==> config.mk <==
export PLATFORM = ihp-sg13g2
export DESIGN_NAME = bus_cmd_master
export DESIGN_NICKNAME = d
export VERILOG_FILES = /design/src/rtl/bus_cmd_master.sv
export SDC_FILE = /design/constraint.sdc
export NUM_CORES = 1
export LEC_CHECK = 0
export ABC_AREA = 1
export BUFFER_PORTS_ARGS = -buffer_cell sg13g2_buf_2
export CORE_ASPECT_RATIO = 0.5
export CORE_MARGIN = 25
export CORE_UTILIZATION = 31
export CTS_CLUSTER_DIAMETER = 100
export DETAILED_ROUTE_END_ITERATION = 12
export PLACE_DENSITY = 0.67
export SETUP_SLACK_MARGIN = 0.3
export SLEW_MARGIN = 10
export SYNTH_ARGS = -nofsm -noshare
export SYNTH_HDL_FRONTEND = slang
export SYNTH_SLANG_ARGS = --single-unit
==> constraint.sdc <==
create_clock -name i_Bus_Clk -period 0.9 [get_ports i_Bus_Clk]
set_input_delay 0.045 -clock i_Bus_Clk [delete_from_list [all_inputs] [get_ports i_Bus_Clk]]
set_output_delay 0.045 -clock i_Bus_Clk [all_outputs]
set_load 0.005 [all_outputs]
==> src/rtl/bus_cmd_master.sv <==
// Single-outstanding command master for a simple CS-strobed bus.
// Issues one write or read per accepted command and returns a single completion pulse.
`timescale 1ns/1ps

module bus_cmd_master #(
  parameter int unsigned TIMEOUT_CYCLES = 15
) (
  input  logic        i_Bus_Clk,
  input  logic        i_Bus_Rst_L,
  input  logic        i_Cmd_Valid,
  input  logic        i_Cmd_Wr_Rd_n,
  input  logic [3:0]  i_Cmd_Addr8,
  input  logic [15:0] i_Cmd_Wr_Data,
  output logic        o_Cmd_Ready,
  output logic        o_Bus_CS,
  output logic        o_Bus_Wr_Rd_n,
  output logic [3:0]  o_Bus_Addr8,
  output logic [15:0] o_Bus_Wr_Data,
  input  logic [15:0] i_Bus_Rd_Data,
  input  logic        i_Bus_Rd_DV,
  output logic        o_Rsp_DV,
  output logic [15:0] o_Rsp_Rd_Data,
  output logic        o_Rsp_Timeout
);

  typedef enum logic [1:0] {
    IDLE    = 2'd0,
    ISSUE   = 2'd1,
    WAIT_RD = 2'd2
  } state_e;

  // Counter value seen during the last permitted WAIT_RD cycle.
  localparam logic [7:0] TIMEOUT_LAST = 8'(TIMEOUT_CYCLES - 1);

  state_e      state_q, state_d;
  logic [7:0]  cnt_q, cnt_d;
  logic        cs_q, cs_d;
  logic        bus_wr_rd_n_q, bus_wr_rd_n_d;
  logic [3:0]  bus_addr8_q, bus_addr8_d;
  logic [15:0] bus_wr_data_q, bus_wr_data_d;
  logic        rsp_dv_q, rsp_dv_d;
  logic [15:0] rsp_rd_data_q, rsp_rd_data_d;
  logic        rsp_timeout_q, rsp_timeout_d;

  always_comb begin
    // NOTE: every signal gets a default first so no path through the case can infer a latch.
    state_d       = state_q;
    cnt_d         = cnt_q;
    cs_d          = 1'b0;
    bus_wr_rd_n_d = bus_wr_rd_n_q;
    bus_addr8_d   = bus_addr8_q;
    bus_wr_data_d = bus_wr_data_q;
    rsp_dv_d      = 1'b0;
    rsp_rd_data_d = rsp_rd_data_q;
    rsp_timeout_d = 1'b0;

    unique case (state_q)
      IDLE: begin
        if (i_Cmd_Valid) begin
          bus_wr_rd_n_d = i_Cmd_Wr_Rd_n;
          bus_addr8_d   = i_Cmd_Addr8;
          bus_wr_data_d = i_Cmd_Wr_Data;
          cs_d          = 1'b1;
          state_d       = ISSUE;
        end
      end
      ISSUE: begin
        if (bus_wr_rd_n_q) begin
          rsp_dv_d = 1'b1;
          state_d  = IDLE;
        end else begin
          cnt_d   = 8'd0;
          state_d = WAIT_RD;
        end
      end
      WAIT_RD: begin
        // Responder data beats the timeout when both land on the last cycle.
        if (i_Bus_Rd_DV) begin
          rsp_dv_d      = 1'b1;
          rsp_rd_data_d = i_Bus_Rd_Data;
          state_d       = IDLE;
        end else if (cnt_q == TIMEOUT_LAST) begin
          rsp_dv_d      = 1'b1;
          rsp_timeout_d = 1'b1;
          rsp_rd_data_d = 16'h0000;
          state_d       = IDLE;
        end else begin
          cnt_d = cnt_q + 8'd1;
        end
      end
      default: state_d = IDLE;
    endcase
  end

  // NOTE: state registers use non-blocking assignments so all flops update together at the edge.
  always_ff @(posedge i_Bus_Clk or negedge i_Bus_Rst_L) begin
    if (!i_Bus_Rst_L) begin
      state_q       <= IDLE;
      cnt_q         <= 8'd0;
      cs_q          <= 1'b0;
      bus_wr_rd_n_q <= 1'b0;
      bus_addr8_q   <= 4'h0;
      bus_wr_data_q <= 16'h0000;
      rsp_dv_q      <= 1'b0;
      rsp_rd_data_q <= 16'h0000;
      rsp_timeout_q <= 1'b0;
    end else begin
      state_q       <= state_d;
      cnt_q         <= cnt_d;
      cs_q          <= cs_d;
      bus_wr_rd_n_q <= bus_wr_rd_n_d;
      bus_addr8_q   <= bus_addr8_d;
      bus_wr_data_q <= bus_wr_data_d;
      rsp_dv_q      <= rsp_dv_d;
      rsp_rd_data_q <= rsp_rd_data_d;
      rsp_timeout_q <= rsp_timeout_d;
    end
  end

  assign o_Cmd_Ready   = (state_q == IDLE);
  assign o_Bus_CS      = cs_q;
  assign o_Bus_Wr_Rd_n = bus_wr_rd_n_q;
  assign o_Bus_Addr8   = bus_addr8_q;
  assign o_Bus_Wr_Data = bus_wr_data_q;
  assign o_Rsp_DV      = rsp_dv_q;
  assign o_Rsp_Rd_Data = rsp_rd_data_q;
  assign o_Rsp_Timeout = rsp_timeout_q;

endmodule
## Word level (Yosys, flattened, before mapping)

Cells that the tools add are included.

| cells by class | value |
|---|---|
| reduce and logical (&&, ||, !) cells | 7 |
| eq/ne operators | 8 |
| div/mod/pow operators | 0 |
| $add $sub $neg | 1 |
| bitwise logic cells | 0 |
| order comparisons | 0 |
| mux-type cells | 19 |
| shift-type cells | 0 |
| multipliers | 0 |

Operators by type and width:

| cell | number |
|---|---|
| 2-to-1 mux 16 bit | 2 |
| 2-to-1 mux 8 bit | 3 |
| case mux 8 bit (2 select lines) | 1 |
| adder 8 x 1 -> 8 bit, second input constant | 1 |
| equality test 8 x 4 -> 1 bit, second input constant | 1 |
| 2-to-1 mux 2 bit | 4 |
| != test 2 bit, second input constant | 4 |
| 2-to-1 mux 1 bit | 7 |
| case mux 2 bit (3 select lines) | 1 |
| AND reduction 2 bit | 3 |
| AND reduction 4 bit | 1 |
| nonzero test 2 bit | 2 |
| != test 3 bit, second input constant | 1 |
| equality test 2 x 1 -> 1 bit, second input constant | 1 |
| equality test 2 bit, second input constant | 1 |
| zero test 2 bit | 1 |
| case mux 1 bit (2 select lines) | 1 |

| word-level totals | value |
|---|---|
| register bits after elaboration | 50 |
| logic and storage cells | 44 |
| input port bits | 41 |
| bits in writable memories | 0 |
| memories kept | 0 |
| latch bits | 0 |
| output and inout bits | 41 |
| memory bits (read-only) | 0 |

## Longest topological paths before layout

| depth | value |
|---|---|
| depth in word-level cells | 4 |
| gate-level depth with buffers | 9 |
| gate-level depth less buffers | 9 |

## Worst setup path before layout

Ideal clock, no wire load.

| timing path | value |
|---|---|
| path kind | register to register |
| start point | register state_q[1] |
| end point | register cnt_q[5] |
| cell stages (with the launch flop) | 10 |
| buffers on the path | 0 |
| period minus slack after synthesis | 861 ps |
| data arrival time | 742 ps |
| required time | 781 ps |
| setup slack | 39 ps |
| library setup time | 119 ps |
| cells stage by stage | dfrbpq_1 -> inv_4 -> nor2_2 -> inv_4 -> nor2_2 -> nand2_2 -> nand2_2 -> nand2_2 -> nand2_1 -> nand2b_2 |

| between the ends | value |
|---|---|
| word-level cells in the longest chain between the ends | 3 |
| elaborated cells on any way between the ends | 8 |
| classes of those cells | 5 x eq/ne; 1 x mux; 2 x reduce/logical |

Ends and longest elaborated chain:

| element | line | text |
|---|---|---|
| from (decl) | 35 | `state_e state_q, state_d;` |
| from (signal assigned) | 108 | `state_q <= state_d;` |
| equality test 2 bit / equality test 2 x 1 -> 1 bit (equally long branches) | 57 | `unique case (state_q)` |
| != test 2 bit (no source line) / nonzero test 2 bit (equally long branches) | - |  |
| AND reduction 4 bit (no source line) | - |  |
| to (signal assigned) | 109 | `cnt_q <= cnt_d;` |
| to (decl) | 36 | `logic [7:0] cnt_q, cnt_d;` |

Parallel ways exist; a longest one is shown, timed or not.
A chain may end at the register's enable or synchronous reset.

## Worst setup path after layout

| timing path | value |
|---|---|
| start point | register state_q[1] |
| end point | register rsp_timeout_q (netlist: o_Rsp_Timeout) |

| between the ends | value |
|---|---|
| word-level cells in the longest chain between the ends | 2 |

Ends and longest elaborated chain:

| element | line | text |
|---|---|---|
| equality test 2 bit | 57 |  |
| 2-to-1 mux 1 bit | 57 |  |
| net rsp_timeout_d | 43 | `logic rsp_timeout_q, rsp_timeout_d;` |
| to (signal assigned) | 116 | `rsp_timeout_q <= rsp_timeout_d;` |
| to (decl) | 43 |  |

The timed path passes the listed nets, and every way through them passes these cells.

==> results.cfg <==
[status]
status = finished with violations
failed_checks = negative setup slack

[sta]
min_period_ps = 955
fmax_mhz = 1050
fin_skew_ps = 3.75
period_share_pct = 106
hold_slack_ps = 36.5
slew_violations = 0
setup_viol = 17
max_slew_margin_pct = 90.6
final_hold_viol_count = 0
tns_ps = -208
drv_fanout = 0
rsz0062_at_grt = true
tightest_slew_ps = 237
timing.final.ws_setup_ps = -55.1

[route]
drt_iter0_drc = 174
wl_um = 8940
antenna_left = 0
viasPerCell = 5.30
wl_per_cell_um = 26.9
drc = 0
dr.pass1.iters = 4
via_count = 1758

[place]
dp_cells = 292
dp_hpwl_um = 6990
dp_slack_ps = -39.9
portBuffers = 81
gp_congestion = 0.491

[worst_setup_path]
path_buf_inv = 6
crit_fanout = 4
cp_cell_sequence = inv_4 -> nor2_2 -> inv_4 -> nor2_2 -> buf_1 -> buf_1 -> buf_1 -> buf_1 -> nor2b_1
cpMostUsedCell = buf_1
crit_required_ps = 950
critPathArrivalTime_ps = 1000
path_delay_family = buffers and inverters
crit_type = flip-flop to flip-flop
critPathLaunchType = flip-flop
cp-end-kind = flip-flop
critPathMaxStageDelay_ps = 200
cpMaxStageDelayCell = dfrbpq_2

[final_layout]
fill_cells = 693
drive_gt1_share_pct = 41.9
fin_nets = 368
syn_to_final_growth_pct = 39.6
layout.cells.non_filler = 332
num_antenna_cells = 0

[die]
die_w_um = 207
tap_cells = 0
start_util_pct = 32.3
ios = 82
fp-row-count = 20
design.die.area_um2 = 26500
dieHeight_um = 128
core_um2 = 11800

[cts]
path_clk_slew_ps = 30
insertion_delay_ps = 170
cts.hold.buffers_added = 0
cts.sinks = 50
clock_tree.root_cell = buf_8
numCtsBuffers = 9
cts_max_level = 3
clk_path_buf_depth = 2
cts_tree = built

[hold_path]
hold_path_class = input port to flip-flop

[logic_synthesis]
synth_nets = 227
syn_area_per_cell_um2 = 20.5
seq_area_frac_synth_pct = 64.3
synthCells = 186
yosysUniqueCellTypes = 23
syn_area_um2 = 3810
synth_seq_cells = 50
yosys_warnings = 1

[grt]
grt_max_degree = 9
gr-usage-all-layers_pct = 4.59
grt-ovfl-total = 0
grt_pass1_vias = 1786
antenna_found_initial = 0
grt_pass1_wl_um = 13100

[power_and_ir_drop]
peakVddDrop_v = 0.0158
power.total_w = 0.00834
p_leak_nw = 442
powerDensity_nw_per_um2 = 1570

[job]
maxCapViolations = 0
==> repair_timing <==
item / 4_1_cts / 5_1_grt
endpoints found under the hold margin: 0 / 0
resized for setup: 24 / 10
pin swaps: 15 / 12
setup endpoints to repair: 52 / 52
setup buffers: 19 / 5
==> final cells by class <==
type | instances | area, um2 | share of cell area (%)
repair buffers | 134 | 1260 | 23.7
multi-input cells | 105 | 1180 | 22.1
inverters | 27 | 161 | 3.04
clock inverters | 6 | 32.7 | 0.615
clock buffers | 10 | 220 | 4.13
flip-flops and latches | 50 | 2460 | 46.4
==> cell usage after synthesis <==
cell type   n  area, um2
a21oi_1     6       54.4
a21oi_2     1       14.5
a22oi_1     1       10.8
buf_2       3       27.2
buf_8       1       23.6
dfrbpq_1   50       2450
inv_1      25        136
inv_4       2       21.8
mux2_1     21        381
nand2_1    25        181
nand2_2     6       65.3
nand2b_1    2       18.1
nand2b_2    1       14.5
nand3_1     3       27.2
nand3b_1    1       12.7
nand4_1     2       21.8
nor2_1      5       36.3
nor2_2      3       32.7
nor2b_1     5       45.4
nor3_1      1       9.07
nor3_2      3       49.0
nor4_1      1       10.9
o21ai_1    18        163
==> state kept, by name, summed over array words and instances, names as in the netlist <==
signal,flops
cnt_q,8
o_Bus_Addr8,4
o_Bus_CS,1
o_Bus_Wr_Data,16
o_Bus_Wr_Rd_n,1
o_Rsp_DV,1
o_Rsp_Rd_Data,16
o_Rsp_Timeout,1
state_q,2
==> cell families (layout without fill, tap and decap cells) <==
kind of cell / count (synthesis) / in the layout / synth area share [%]
AND/OR/NAND/NOR: 58 / 58 / 13.8
flip-flops: 50 / 50 / 64.3
buffers and inverters: 31 / 177 / 5.48
AO/OA/AOI/OAI: 26 / 26 / 6.39
multiplexers: 21 / 21 / 10.0
==> metrics by stage <==
stage,cell area [um2],util (%)
2_1_floorplan,3830,-
4_1_cts,5230,44.3
6_report,5310,45.1
5_1_grt,5310,45.1
3_5_place_dp,4730,40.1
3_3_place_gp,4730,40.1
==> tightest hold or removal path, delay by kind of cell <==
kind            cells  cell delay (ps)
compound gates      1               40
buf+inv             1               60
simple gates        1               40
==> final timing paths <==
check	from	end	slack, ps	cells past startpoint
max reg2reg	state_q[1]	o_Rsp_Timeout	-60	9
min reg2reg	o_Rsp_Rd_Data[11]	o_Rsp_Rd_Data[11]	300	2
min in group asynchronous	i_Bus_Rst_L	o_Bus_Wr_Data[6]	200	2
max in group asynchronous	i_Bus_Rst_L	o_Rsp_Rd_Data[15]	490	2
max	state_q[1]	o_Rsp_Timeout	-60	9
min	i_Bus_Rd_Data[3]	o_Rsp_Rd_Data[3]	40	3
==> layer usage <==
metal   global-route usage, %  vias up  routed length, um
Metal4                      0        0                261
Metal5                      0        -                  0
Metal2                   14.2      766               5970
Metal3                   5.35       58               2710
Metal1                      -      934                  -
==> power breakdown <==
group,internal [W],switching [W]
Combinational,0.00141,0.000996
Sequential,0.00429,0.000321
Clock,0.000768,0.000553
==> cell usage in the layout, fill, tap and decap left out, types with 3 or more instances in the layout <==
master / instances
a21oi_1: 5
nand2_1: 21
inv_1: 29
nand3_1: 3
buf_1: 38
nand2_2: 10
dfrbpq_1: 42
buf_2: 88
nor3_2: 3
dfrbpq_2: 8
mux2_1: 21
nor2_1: 4
o21ai_1: 18
nor2_2: 4
nor2b_1: 4
buf_8: 16
Note: power is estimated with default switching activity, not from simulation.
